$ cat config.mk
export PLATFORM = ihp-sg13g2
export DESIGN_NAME = armleocpu_store_queue_flat
export DESIGN_NICKNAME = d
export VERILOG_FILES = /design/src/rtl/armleocpu_store_queue_pkg.sv /design/src/rtl/armleocpu_store_queue_if.sv /design/src/rtl/armleocpu_store_lanegen.sv /design/src/rtl/armleocpu_store_queue.sv /design/src/flat_wrapper.sv
export SDC_FILE = /design/constraint.sdc
export NUM_CORES = 1
export LEC_CHECK = 0
export ABC_AREA = 1
export ABC_CLOCK_PERIOD_IN_PS = 2350
export BUFFER_PORTS_ARGS = -buffer_cell sg13g2_buf_2
export CORE_MARGIN = 24
export CORE_UTILIZATION = 41
export CTS_BUF_LIST = sg13g2_buf_8
export DETAILED_ROUTE_END_ITERATION = 16
export GPL_TIMING_DRIVEN = 0
export MAX_ROUTING_LAYER = Metal4
export SKIP_CTS_REPAIR_TIMING = 1
export SYNTH_ARGS = -nofsm -noshare
export SYNTH_HDL_FRONTEND = slang
export SYNTH_SLANG_ARGS = --single-unit
$ cat constraint.sdc
create_clock -name clk -period 2.35 [get_ports clk]
set_input_delay 0.235 -clock clk [delete_from_list [all_inputs] [get_ports clk]]
set_output_delay 0.235 -clock clk [all_outputs]
set_load 0.005 [all_outputs]
$ cat src/rtl/armleocpu_store_queue_pkg.sv
// Shared definitions for the store queue and its lane generator.
// - Store type codes (byte/half/word; 2'b11 is illegal).
// - Drain FSM state encoding.
// - Queue entry layout: word address, lane-shifted data, byte strobes.
package armleocpu_store_queue_pkg;

  localparam logic [1:0] STORE_BYTE = 2'b00;
  localparam logic [1:0] STORE_HALF = 2'b01;
  localparam logic [1:0] STORE_WORD = 2'b10;

  localparam int unsigned EntryAddrW = 30;
  localparam int unsigned EntryDataW = 32;
  localparam int unsigned EntryStrbW = 4;

  typedef enum logic [1:0] {
    StIdle     = 2'd0,
    StIssue    = 2'd1,
    StWaitResp = 2'd2
  } sq_state_e;

  typedef struct packed {
    logic [EntryAddrW-1:0] addr;
    logic [EntryDataW-1:0] wdata;
    logic [EntryStrbW-1:0] wstrb;
  } sq_entry_t;

endpackage

$ cat src/rtl/armleocpu_store_queue_if.sv
// Signal bundle between the store queue, the execute stage, the data bus and the load path.
// - master: the surrounding system (drives requests, bus handshakes, lookup address).
// - slave:  the store queue itself.
interface armleocpu_store_queue_if;
  // Execute-stage request and response
  logic        req_valid;
  logic        req_ready;
  logic [31:0] req_addr;
  logic [1:0]  req_type;
  logic [31:0] req_data;
  logic        rsp_valid;
  logic        rsp_misaligned;
  logic        rsp_unknown_type;
  // Data bus write channel
  logic        mem_valid;
  logic        mem_ready;
  logic [31:0] mem_addr;
  logic [31:0] mem_wdata;
  logic [3:0]  mem_wstrb;
  logic        mem_resp_valid;
  logic        mem_resp_err;
  logic        bus_err;
  logic [31:0] bus_err_addr;
  // Load-path hazard lookup and status
  logic [31:0] lookup_addr;
  logic        lookup_hit;
  logic        empty;

  modport master (
    output req_valid, req_addr, req_type, req_data, mem_ready, mem_resp_valid, mem_resp_err,
           lookup_addr,
    input  req_ready, rsp_valid, rsp_misaligned, rsp_unknown_type, mem_valid, mem_addr,
           mem_wdata, mem_wstrb, bus_err, bus_err_addr, lookup_hit, empty
  );

  modport slave (
    input  req_valid, req_addr, req_type, req_data, mem_ready, mem_resp_valid, mem_resp_err,
           lookup_addr,
    output req_ready, rsp_valid, rsp_misaligned, rsp_unknown_type, mem_valid, mem_addr,
           mem_wdata, mem_wstrb, bus_err, bus_err_addr, lookup_hit, empty
  );
endinterface

$ cat src/rtl/armleocpu_store_lanegen.sv
// Combinational store lane generator.
// Ports:
//   addr_lo      - byte offset within the word (address bits [1:0])
//   store_type   - STORE_BYTE / STORE_HALF / STORE_WORD, 2'b11 illegal
//   data         - unshifted, LSB-aligned store data
//   mask         - byte enables for the addressed lanes
//   wdata        - data shifted into its byte lanes
//   misaligned   - half on odd byte, or word not on a word boundary
//   unknown_type - store_type is 2'b11
module armleocpu_store_lanegen
  import armleocpu_store_queue_pkg::*;
(
  input  logic [1:0]  addr_lo,
  input  logic [1:0]  store_type,
  input  logic [31:0] data,
  output logic [3:0]  mask,
  output logic [31:0] wdata,
  output logic        misaligned,
  output logic        unknown_type
);

  always_comb begin
    mask         = 4'b0000;
    misaligned   = 1'b0;
    unknown_type = 1'b0;
    wdata        = data << {addr_lo, 3'b000};
    unique case (store_type)
      STORE_BYTE: mask = 4'b0001 << addr_lo;
      STORE_HALF: begin
        mask       = 4'b0011 << addr_lo;
        misaligned = addr_lo[0];
      end
      STORE_WORD: begin
        mask       = 4'b1111;
        misaligned = (addr_lo != 2'b00);
      end
      default: unknown_type = 1'b1;
    endcase
  end

endmodule

$ cat src/rtl/armleocpu_store_queue.sv
// In-order store queue between execute and the data bus.
// Legal stores are lane-shifted and buffered; the drain FSM writes them out one at a time,
// keeping the head entry visible to the load-path lookup until its completion arrives.
// Ports:
//   clk, rst_n - clock and synchronous active-low reset
//   sq         - slave side of armleocpu_store_queue_if (request/response, bus write,
//                error report, hazard lookup, empty status)
// Parameters:
//   DEPTH_LOG2 - log2 of queue entries, 1..4
// Optional feature: define ARMLEOCPU_STORE_QUEUE_MERGE_EN to let a legal store merge into the
// youngest entry when it targets the same word and that entry is not being written out.
module armleocpu_store_queue
  import armleocpu_store_queue_pkg::*;
#(
  parameter int unsigned DEPTH_LOG2 = 2
) (
  input logic                    clk,
  input logic                    rst_n,
  armleocpu_store_queue_if.slave sq
);

  localparam int unsigned Depth = 1 << DEPTH_LOG2;

  typedef logic [DEPTH_LOG2-1:0] ptr_t;
  typedef logic [DEPTH_LOG2:0]   cnt_t;

  sq_entry_t entries_q [Depth];
  ptr_t      rd_ptr_q, rd_ptr_d, wr_ptr_q, wr_ptr_d;
  cnt_t      count_q, count_d;
  sq_state_e state_q, state_d;

  logic        rsp_valid_q, rsp_misaligned_q, rsp_unknown_type_q;
  logic        bus_err_q;
  logic [31:0] bus_err_addr_q;

  logic [3:0]  lane_mask;
  logic [31:0] lane_data;
  logic        lane_misaligned, lane_unknown;
  logic        legal, full, merge_possible, accept, push, pop;

  armleocpu_store_lanegen u_lanegen (
    .addr_lo      (sq.req_addr[1:0]),
    .store_type   (sq.req_type),
    .data         (sq.req_data),
    .mask         (lane_mask),
    .wdata        (lane_data),
    .misaligned   (lane_misaligned),
    .unknown_type (lane_unknown)
  );

  assign legal = !lane_misaligned && !lane_unknown;
  assign full  = (count_q == cnt_t'(Depth));

`ifdef ARMLEOCPU_STORE_QUEUE_MERGE_EN
  ptr_t young_ptr;
  logic merge;
  assign young_ptr = wr_ptr_q - ptr_t'(1);
  // A lone entry is the head; once the FSM has left IDLE it is on (or headed to) the bus.
  assign merge_possible = legal && (count_q != '0) &&
                          !((count_q == cnt_t'(1)) && (state_q != StIdle)) &&
                          (entries_q[young_ptr].addr == sq.req_addr[31:2]);
  assign merge = accept && merge_possible;
`else
  assign merge_possible = 1'b0;
`endif

  assign sq.req_ready = !full || merge_possible;
  assign accept       = sq.req_valid && sq.req_ready;
  assign push         = accept && legal && !merge_possible;
  assign pop          = (state_q == StWaitResp) && sq.mem_resp_valid;

  always_comb begin
    count_d  = count_q;
    rd_ptr_d = rd_ptr_q;
    wr_ptr_d = wr_ptr_q;
    if (push) wr_ptr_d = wr_ptr_q + ptr_t'(1);
    if (pop)  rd_ptr_d = rd_ptr_q + ptr_t'(1);
    case ({push, pop})
      2'b10:   count_d = count_q + cnt_t'(1);
      2'b01:   count_d = count_q - cnt_t'(1);
      default: count_d = count_q;
    endcase
  end

  // FSM: state register
  always_ff @(posedge clk) begin
    if (!rst_n) begin
      state_q <= StIdle;
    end else begin
      state_q <= state_d;
    end
  end

  // FSM: next state
  always_comb begin
    state_d = state_q;
    unique case (state_q)
      StIdle:     if (count_q != '0) state_d = StIssue;
      StIssue:    if (sq.mem_ready) state_d = StWaitResp;
      StWaitResp: if (sq.mem_resp_valid) state_d = (count_d != '0) ? StIssue : StIdle;
      default:    state_d = StIdle;
    endcase
  end

  // FSM: outputs; bus fields always track the head so they hold steady while stalled
  always_comb begin
    sq.mem_valid = (state_q == StIssue);
    sq.mem_addr  = {entries_q[rd_ptr_q].addr, 2'b00};
    sq.mem_wdata = entries_q[rd_ptr_q].wdata;
    sq.mem_wstrb = entries_q[rd_ptr_q].wstrb;
    sq.empty     = (count_q == '0) && (state_q == StIdle);
  end

  always_ff @(posedge clk) begin
    if (!rst_n) begin
      rd_ptr_q           <= '0;
      wr_ptr_q           <= '0;
      count_q            <= '0;
      rsp_valid_q        <= 1'b0;
      rsp_misaligned_q   <= 1'b0;
      rsp_unknown_type_q <= 1'b0;
      bus_err_q          <= 1'b0;
      bus_err_addr_q     <= '0;
    end else begin
      rd_ptr_q           <= rd_ptr_d;
      wr_ptr_q           <= wr_ptr_d;
      count_q            <= count_d;
      rsp_valid_q        <= accept;
      rsp_misaligned_q   <= accept && lane_misaligned;
      rsp_unknown_type_q <= accept && lane_unknown;
      bus_err_q          <= pop && sq.mem_resp_err;
      if (pop && sq.mem_resp_err) begin
        bus_err_addr_q <= {entries_q[rd_ptr_q].addr, 2'b00};
      end
    end
  end

  // Entry storage needs no reset: only entries inside [rd_ptr, rd_ptr+count) are ever used.
  always_ff @(posedge clk) begin
    if (push) begin
      entries_q[wr_ptr_q] <= '{addr: sq.req_addr[31:2], wdata: lane_data, wstrb: lane_mask};
    end
`ifdef ARMLEOCPU_STORE_QUEUE_MERGE_EN
    else if (merge) begin
      entries_q[young_ptr].wstrb <= entries_q[young_ptr].wstrb | lane_mask;
      for (int unsigned b = 0; b < 4; b++) begin
        if (lane_mask[b]) entries_q[young_ptr].wdata[8*b +: 8] <= lane_data[8*b +: 8];
      end
    end
`endif
  end

  assign sq.rsp_valid        = rsp_valid_q;
  assign sq.rsp_misaligned   = rsp_misaligned_q;
  assign sq.rsp_unknown_type = rsp_unknown_type_q;
  assign sq.bus_err          = bus_err_q;
  assign sq.bus_err_addr     = bus_err_addr_q;

  // Hazard lookup over every counted entry, including the one in flight.
  always_comb begin
    ptr_t off;
    sq.lookup_hit = 1'b0;
    for (int unsigned i = 0; i < Depth; i++) begin
      off = ptr_t'(i) - rd_ptr_q;
      if ((cnt_t'(off) < count_q) && (entries_q[i].addr == sq.lookup_addr[31:2])) begin
        sq.lookup_hit = 1'b1;
      end
    end
  end

  // Lookups compare whole words; the byte offset is irrelevant.
  logic unused_lookup_lo;
  assign unused_lookup_lo = ^sq.lookup_addr[1:0];

endmodule

$ cat src/flat_wrapper.sv
// flat-port wrapper written by rule: the top's interface ports become plain ports
module armleocpu_store_queue_flat import armleocpu_store_queue_pkg::*;
#(
  parameter int unsigned DEPTH_LOG2 = 2
)
  (clk, rst_n, sq_req_valid, sq_req_addr, sq_req_type, sq_req_data, sq_mem_ready, sq_mem_resp_valid, sq_mem_resp_err, sq_lookup_addr, sq_req_ready, sq_rsp_valid, sq_rsp_misaligned, sq_rsp_unknown_type, sq_mem_valid, sq_mem_addr, sq_mem_wdata, sq_mem_wstrb, sq_bus_err, sq_bus_err_addr, sq_lookup_hit, sq_empty);
  armleocpu_store_queue_if sq_i ();
  input logic clk;
  input logic rst_n;
  input wire logic [$bits(sq_i.req_valid)-1:0] sq_req_valid;
  input wire logic [$bits(sq_i.req_addr)-1:0] sq_req_addr;
  input wire logic [$bits(sq_i.req_type)-1:0] sq_req_type;
  input wire logic [$bits(sq_i.req_data)-1:0] sq_req_data;
  input wire logic [$bits(sq_i.mem_ready)-1:0] sq_mem_ready;
  input wire logic [$bits(sq_i.mem_resp_valid)-1:0] sq_mem_resp_valid;
  input wire logic [$bits(sq_i.mem_resp_err)-1:0] sq_mem_resp_err;
  input wire logic [$bits(sq_i.lookup_addr)-1:0] sq_lookup_addr;
  output wire logic [$bits(sq_i.req_ready)-1:0] sq_req_ready;
  output wire logic [$bits(sq_i.rsp_valid)-1:0] sq_rsp_valid;
  output wire logic [$bits(sq_i.rsp_misaligned)-1:0] sq_rsp_misaligned;
  output wire logic [$bits(sq_i.rsp_unknown_type)-1:0] sq_rsp_unknown_type;
  output wire logic [$bits(sq_i.mem_valid)-1:0] sq_mem_valid;
  output wire logic [$bits(sq_i.mem_addr)-1:0] sq_mem_addr;
  output wire logic [$bits(sq_i.mem_wdata)-1:0] sq_mem_wdata;
  output wire logic [$bits(sq_i.mem_wstrb)-1:0] sq_mem_wstrb;
  output wire logic [$bits(sq_i.bus_err)-1:0] sq_bus_err;
  output wire logic [$bits(sq_i.bus_err_addr)-1:0] sq_bus_err_addr;
  output wire logic [$bits(sq_i.lookup_hit)-1:0] sq_lookup_hit;
  output wire logic [$bits(sq_i.empty)-1:0] sq_empty;
  assign sq_i.req_valid = sq_req_valid;
  assign sq_i.req_addr = sq_req_addr;
  assign sq_i.req_type = sq_req_type;
  assign sq_i.req_data = sq_req_data;
  assign sq_i.mem_ready = sq_mem_ready;
  assign sq_i.mem_resp_valid = sq_mem_resp_valid;
  assign sq_i.mem_resp_err = sq_mem_resp_err;
  assign sq_i.lookup_addr = sq_lookup_addr;
  assign sq_req_ready = sq_i.req_ready;
  assign sq_rsp_valid = sq_i.rsp_valid;
  assign sq_rsp_misaligned = sq_i.rsp_misaligned;
  assign sq_rsp_unknown_type = sq_i.rsp_unknown_type;
  assign sq_mem_valid = sq_i.mem_valid;
  assign sq_mem_addr = sq_i.mem_addr;
  assign sq_mem_wdata = sq_i.mem_wdata;
  assign sq_mem_wstrb = sq_i.mem_wstrb;
  assign sq_bus_err = sq_i.bus_err;
  assign sq_bus_err_addr = sq_i.bus_err_addr;
  assign sq_lookup_hit = sq_i.lookup_hit;
  assign sq_empty = sq_i.empty;
  armleocpu_store_queue #(.DEPTH_LOG2(DEPTH_LOG2)) u_core (.clk(clk), .rst_n(rst_n), .sq(sq_i));
endmodule
Yosys cells after proc, flatten, opt, wreduce, memory -nomap -nowiden --
Memories as Yosys holds them, arrays and structs flattened. A register that Yosys moved wholly into a read port is not among the register bits. Index checks and enable logic that the tools add are counted.
Cells by class: equal/unequal tests 14, muxes and demuxes 17, reductions and logical operators 22, shift-type cells 3, add/sub/neg operators 8, magnitude comparators 4
Operator list (count):
- 30-bit equality test | 4
- 32-bit by 5-bit << shifter with 32-bit output | 1
- 1-bit logical AND | 12
- 2-bit by 3-bit < comparator with 1-bit output | 4
- 4-bit one-hot mux with 3 select lines | 1
- 2-bit 2-to-1 mux | 5
- 1-bit 2-to-1 mux | 8
- 2-bit by 1-bit equality test with 1-bit output (second input constant) | 3
- 2-bit equality test (second input constant) | 3
- 2-bit one-hot mux with 3 select lines | 1
- 3-bit one-hot mux with 2 select lines | 1
- 3-bit nonzero test | 2
- 2-bit by 1-bit adder with 2-bit output (second input constant) | 2
- 2-bit logical NOT | 2
- 2-bit inequality test (second input constant) | 2
- 1-bit by 2-bit << shifter with 4-bit output (first input constant) | 1
- 2-bit by 2-bit << shifter with 4-bit output (first input constant) | 1
- 1-bit by 2-bit subtractor with 2-bit output (first input constant) | 2
- 2-bit subtractor (first input constant) | 2
- 3-bit by 1-bit adder with 3-bit output (second input constant) | 1
- 3-bit equality test (second input constant) | 1
- 3-bit logical NOT | 1
- 3-bit AND reduction | 1
- 3-bit OR reduction | 1
- other kinds (5) | 6
Storage, ports and cells: input port bits 104, memory bits (writable) 264, memories 1, register bits after elaboration 43
Memory list:
- u_core.entries_q | words 4, width 66, rd ports 5, clocked after memory_dff 1, wr ports 1, line armleocpu_store_queue.sv:27 | sq_entry_t entries_q [Depth];

Longest topological paths before layout --
Gate-level depths: netlist of the first run.
depth after elaboration 11, depth in mapped cells 14

Hierarchy --
A second synthesis of the first run with hierarchy kept.
Second synthesis, totals: cell total of the unflattened synthesis 2044, area total of the unflattened synthesis 30474.9 sq um
Modules (own cells, without submodules):
- armleocpu_store_queue | times used 1, area an instance 29275.6 sq um, cells each 1904, seq. area each 15137.5 sq um
- armleocpu_store_lanegen | times used 1, area an instance 1199.3 sq um, cells each 140, seq. area each 0.0 sq um

Worst setup path after synthesis of the first run --
OpenSTA, ideal clock, no wires.
path kind input to register, start in sq_req_addr[0], end mem u_core.entries_q[3][2] (netlist name), path buffers 3, required time 2.228 ns, slack 1.055 ns, stages 11, setup time 0.122 ns, arrival 1.173 ns, cell sequence buf_2 -> nor2_2 -> nor2_1 -> nor2_2 -> nand2_2 -> nor2_2 -> inv_4 -> nor2_2 -> buf_16 -> buf_16 -> mux2_1
On the way: word-level cells in the longest chain between the ends 7, elaborated cells on any way between the ends 10, those cells by class 2 x shift; 4 x mux; 4 x reduce/logical
Ends and longest elaborated chain:
- from (decl) | line flat_wrapper.sv:11 | input wire logic [$bits(sq_i.req_addr)-1:0] sq_req_addr;
- 2-bit nonzero test | line armleocpu_store_lanegen.sv:35 | misaligned = (addr_lo != 2'b00);
- 1-bit one-hot mux with 2 select lines | line armleocpu_store_lanegen.sv:27 | unique case (store_type)
- 1-bit logical NOT | line armleocpu_store_queue.sv:51 | assign legal = !lane_misaligned && !lane_unknown;
- 1-bit logical AND | line armleocpu_store_queue.sv:51
- 1-bit logical AND | line armleocpu_store_queue.sv:69 | assign push = accept && legal && !merge_possible;
- 1-bit 2-to-1 mux | line armleocpu_store_queue.sv:140 | if (push) begin
- 1-bit 2-to-1 mux (implied by the code) | line armleocpu_store_queue.sv:141 | entries_q[wr_ptr_q] <= '{addr: sq.req_addr[31:2], wdata: lane_data, wstrb: lane_mask};
- to (decl) | line armleocpu_store_queue.sv:27
Parallel ways exist; a longest one is shown, timed or not.

==> results.tsv, run 1 <==
metric	value	unit
Final Net Count	2549	
fmax	444	MHz
htree depth	3	
setup TNS	0	ns
area grow syn2layout	18.9	%
vias per cell	6.15	
row cnt	71	
Mapped Cells	1812	
Fillers	4283	
clock sinks	309	
CTS clock-pin slew for the worst setup and hold paths	0.03	ns
final WL	86900	um
hold path cells	3	
clock skew	0.0109	ns
Final Util	49.6	%
CP arrival	2.02	ns
Setup-failing EPs final	0	
Min Clock Period, post-route	2.25	ns
Die W	321	um
Core Region	73000	um^2
area of the multi-input gates	11800	um^2
DR pass1 iterations	6	
Power per Cell Area	411	nW/um^2
Slew Limit Headroom	85.3	%
hpwl dp	70900	um
Avg WL per Cell	35.6	um
unrepaired setup endpoints after global routing	no	
Area after DPL	35000	um^2
Syn Std Cell Area	30500	um^2
CTS buffer count	48	
period utilization	95.9	%
post-synth top area share	49.7	%
MaxCap Viol Count	0	
Final GP Congestion	0.801	
Cells after DPL	2396	
max-fanout violation count	0	
drt drc	0	
Synth area leader	dfrbpq_1	
Critical Path End Type	primary output	
grt ovf	0	
CTS tree	done	
share of layout cells above drive strength 1	14.6	%
Port Buf Inserts	171	
final antenna-violating net count	0	
Critical Path RT	2.12	ns
initial antenna violation count	0	
Hold Vio Cnt, Final	0	
final instance area	36200	um^2
Ant. Diodes	0	
number of global-route vias before repair	15000	
Non-Filler Instances	2445	
Unique masters post-synth	33	
CP Max Fanout	8	
R2R cell count	16	
Die ar.	103000	um^2
drt first-iter violations	1436	
post-synthesis sequential area ratio	49.7	%
via count	15000	
Die H	321	um
first-pass GRT wire length	123000	um
startpoint types	flop	
Clk Latency, worst-skew pair	0.31	ns
total power	14.9	mW
Seq cells post-synth	309	
Leak Pwr	2490	nW
average cell area after synthesis	16.8	um^2
clock root buffer master	buf_8	
Sequential Area	15100	um^2
Worst-Margin Slew	0.368	ns
clock buffer depth	3	
pin count of the biggest net entering global routing	9	
fin. max-slew vios	0	
Synth Flop Type	dfrbpq_1	
Setup CP Type	flop to primary output	
GRT Util Overall	14.9	%
synth top area cells	dfrbpq_1 50%, mux2_1 8.3%, nand2_1 6.2%	
status	finished, final reports clean	
n_taps	0	
Yosys warnings	1	
worst hold path type	input pin to flop	
Initial Utilization	41.7	%
I/O pin total	212	
maximum vdd drop	0.00815	V
## layer usage
metal   global-route usage (%)  up-vias  routed length [um]
Metal1                       -     7274                   -
Metal2                    24.2     6954               38800
Metal3                    18.6      801               41600
Metal4                   0.949        0                6490
Metal5                       -        -                   0
## critical path, stage by stage (launching register included)
cell,delay [ns]
dfrbpq_1,0.29
buf_2,0.15
buf_1,0.18
buf_2,0.16
buf_2,0.21
buf_1,0.15
buf_2,0.15
a21oi_1,0.09
a22oi_1,0.18
buf_2,0.14
## Yosys cell counts, drive strengths merged, types with 15 or more instances
cell    number
xnor2       45
o21ai      182
inv        195
dfrbpq     309
nand2      266
a21oi      191
nor2        84
buf        171
mux2       140
nand4       28
a22oi      111
nand3       26
a21o        15
## state kept, by name, indices dropped and copies added, names as in the netlist, named ones only
signal,cells
u_core.count_q,3
u_core.sq.rsp_misaligned,1
u_core.wr_ptr_q,2
u_core.state_q,2
u_core.sq.rsp_valid,1
u_core.sq.bus_err,1
u_core.entries_q,264
u_core.rd_ptr_q,2
u_core.sq.bus_err_addr,30
u_core.sq.rsp_unknown_type,1
## where the power goes
part           total [mW]  switching, mW  internal [mW]
sequential           9.16          0.601           8.56
clock                2.93           1.36           1.57
combinational        2.80           1.58           1.22
## placed cells by master, fill, tap and decap left out, drive strengths merged, types with 45 or more instances in the layout
cell type and n:
xnor2 45, nor2 84, nand2 266, dfrbpq 309
a22oi 111, tiehi 309, buf 493, o21ai 182
a21oi 191, mux2 140, inv 195
## through the flow
stage	hold WS (ns)	worst slack, ns
floorplan	0.268	1.05
global placement	0.285	0.556
detailed placement	0.305	-0.0259
CTS	0.0618	-0.186
global route	0.0527	0.00547
finish	0.0962	0.0969
## path summary, 6_finish.rpt
check,start,endpoint,slack [ns]
setup / recovery,flop,sq_mem_wdata[28],0.1
hold / removal,sq_mem_resp_err,u_core.sq.bus_err,0.1
setup reg to reg,u_core.count_q[1],u_core.entries_q[1][42],0.17
hold reg to reg,u_core.entries_q[2][25],u_core.entries_q[2][25],0.31
## cell type report
type,instances,area share [%]
sequential,309,41.8
multi-input combinational,1135,32.6
buffer,170,6.66
timing repair buffer,273,6.45
tie,313,6.27
clock buffer,50,3.26
inverter,195,2.96
## cell families (layout without fill, tap and decap cells)
| kind of cell | after synthesis | in the layout | share of synthesized area [%] |
|---|---|---|---|
| AO/OA/AOI/OAI | 505 | 505 | 16.5 |
| flip-flops | 309 | 309 | 49.7 |
| buffers and inverters | 366 | 688 | 11.5 |
| multiplexers | 140 | 140 | 8.34 |
| AND/OR/NAND/NOR | 433 | 433 | 11.2 |
| XOR/XNOR | 57 | 57 | 2.72 |
| other | 2 | 313 | 0.0477 |
Note: power is estimated with default switching activity, not from simulation.
==> run 2: changes to the inputs <==
--- a/config.mk
+++ b/config.mk
@@ -6,14 +6,14 @@
 export NUM_CORES = 1
 export LEC_CHECK = 0
 export ABC_AREA = 1
-export ABC_CLOCK_PERIOD_IN_PS = 2350
+export ABC_CLOCK_PERIOD_IN_PS = 2840
 export BUFFER_PORTS_ARGS = -buffer_cell sg13g2_buf_2
 export CORE_MARGIN = 24
 export CORE_UTILIZATION = 41
-export CTS_BUF_LIST = sg13g2_buf_8
 export DETAILED_ROUTE_END_ITERATION = 16
 export GPL_TIMING_DRIVEN = 0
 export MAX_ROUTING_LAYER = Metal4
+export PLACE_DENSITY = 0.69
 export SKIP_CTS_REPAIR_TIMING = 1
 export SYNTH_ARGS = -nofsm -noshare
 export SYNTH_HDL_FRONTEND = slang
==> constraint.sdc (replaced) <==
create_clock -name clk -period 2.84 [get_ports clk]
set_input_delay 0.284 -clock clk [delete_from_list [all_inputs] [get_ports clk]]
set_output_delay 0.284 -clock clk [all_outputs]
set_load 0.005 [all_outputs]
==> run 2 against run 1 <==
Effect of this change: global-route usage is 0.089 points higher; utilization up 1.1 points; clock-buffer cell count is the same; largest cell class unchanged; highest routed layer unchanged.
==> results.tsv, run 2 (same netlist as run 1, synthesis figures left out) <==
metric	value	unit	change
max-fanout violation count	0		unchanged
row cnt	71		unchanged
hpwl dp	71000	um	+0.19%
startpoint types	flop		
via count	15400		+2.2%
Core Region	73000	um^2	unchanged
Fin Hold WS	0.127	ns	+0.0305 ns
Critical Path RT	2.56	ns	+0.44 ns
CP arrival	2.33	ns	+0.31 ns
unrepaired setup endpoints after global routing	no		
Metal2 WL	39000	um	+0.28%
Leak Pwr	2470	nW	-0.96%
number of global-route vias before repair	15300		+1.7%
Die H	321	um	unchanged
Min Clock Period, post-route	2.61	ns	
CTS buffer count	48		unchanged
n_taps	0		unchanged
Final Net Count	2550		+0.039%
final antenna-violating net count	0		unchanged
I/O pin total	212		unchanged
drt drc	0		unchanged
drt first-iter violations	1497		+4.2%
clock root buffer master	buf_8		
Critical Path End Type	primary output		
Reg with most FFs	u_core.entries_q		
area grow syn2layout	21.7	%	
Clk Latency, worst-skew pair	0.33	ns	+0.02 ns
maximum vdd drop	0.00611	V	-25%
Slew Limit Headroom	84.3	%	-1.0 points
Port Buf Inserts	171		unchanged
final WL	87300	um	+0.46%
final instance area	37100	um^2	+2.3%
GRT Util Overall	15.0	%	+0.089 points
Worst-Margin Slew	0.394	ns	+0.0257 ns
clock skew	0.0134	ns	+0.00249 ns
clock sinks	309		unchanged
worst hold path type	input pin to flop		
Die ar.	103000	um^2	unchanged
share of layout cells above drive strength 1	13.8	%	-0.78 points
Power per Cell Area	365	nW/um^2	-11%
period utilization	91.9	%	
Avg WL per Cell	35.7	um	+0.42%
Setup CP Type	flop to primary output		
CTS tree	done		
Setup-failing EPs final	0		unchanged
Area after DPL	35000	um^2	unchanged
Die W	321	um	unchanged
vias per cell	6.28		+2.1%
CP Max Fanout	8		unchanged
Hold Vio Cnt, Final	0		unchanged
CTS clock-pin slew for the worst setup and hold paths	0.03	ns	about the same
MaxCap Viol Count	0		unchanged
Final Util	50.7	%	+1.1 points
Switch Pwr	3.11	mW	-12%
total power	13.5	mW	-9.3%
WL Metal4	7270	um	+12%
clock share of power	26.6	%	+6.9 points
Combinational Power Share	17.1	%	-1.7 points
setup TNS	0	ns	unchanged
pre-CTS setup slack	0.507	ns	+0.533 ns
Metal3 routed WL	41100	um	-1.2%
fin. max-slew vios	0		unchanged
fmax	383	MHz	
sequential share of power	56.2	%	-5.3 points
Sw Ratio	23.0	%	-0.74 points
first-pass GRT wire length	125000	um	+1.4%
Initial Utilization	41.7	%	unchanged
initial antenna violation count	0		unchanged
Non-Filler Instances	2446		+0.041%
pin count of the biggest net entering global routing	9		unchanged
Cells after DPL	2396		unchanged
grt ovf	0		unchanged
Ant. Diodes	0		unchanged
Final GP Congestion	0.850		+6.1%
Worst Setup Slack, final	0.231	ns	+0.134 ns
DR pass1 iterations	8		+2
status	finished, final reports clean		
Pint	10.4	mW	-8.4%
max FFs per register	264		unchanged
htree depth	3		unchanged
clock buffer depth	3		unchanged
most frequent cells in the layout	309 x dfrbpq_1, 309 x tiehi, 261 x nand2_1, 201 x buf_1, 194 x buf_2		
run 2: cell count changes in the layout (fill, tap and decap cells not counted), sizes merged:
cell and change:
buf +1
run 2: area by class of cell:
cell class              count  area [um^2]
flip-flops and latches    309        15100
plain buffers             171         2420
inverters                 195         1070
multi-input cells        1135        11800
clock buffers              50         2050
tie cells                 313         2270
fillers                  4215        36000
repair buffers            273         2290
run 2: worst paths after layout:
check / start / to / slack [ns] / depth (start not counted)
max: flop / sq_mem_wdata[15] / 0.23 / 10
min: sq_req_addr[6] / u_core.entries_q[3][40] / 0.13 / 3
max reg2reg: u_core.count_q[1] / u_core.entries_q[3][57] / 0.49 / 16
min reg2reg: u_core.entries_q[0][25] / u_core.entries_q[0][25] / 0.31 / 2
run 2: critical path, stage by stage (launching register included):
cell and delay (ns):
dfrbpq_1 0.17, buf_1 0.17, buf_2 0.14, buf_1 0.18
buf_2 0.17, buf_1 0.31, buf_1 0.21, buf_1 0.25
a21oi_1 0.14, a22oi_1 0.14, buf_2 0.11
run 2: routing by layer:
metal | vias to the layer above | global-route usage, % | share of wire, %
Metal4 | 0 | 0.433 | 8.3
Metal1 | 7278 | - | -
Metal2 | 7053 | 25.2 | 45
Metal5 | - | - | 0
Metal3 | 1024 | 18.5 | 47
run 2: power groups by stage:
stage	clock, mW	sequential (mW)	combinational (mW)
after floorplan	0	7.40	1.41
after global placement	0	7.59	2.17
after detailed placement	0	7.62	2.26
after CTS	3.60	7.58	2.28
after global routing	3.76	7.65	2.53
final	3.60	7.60	2.31
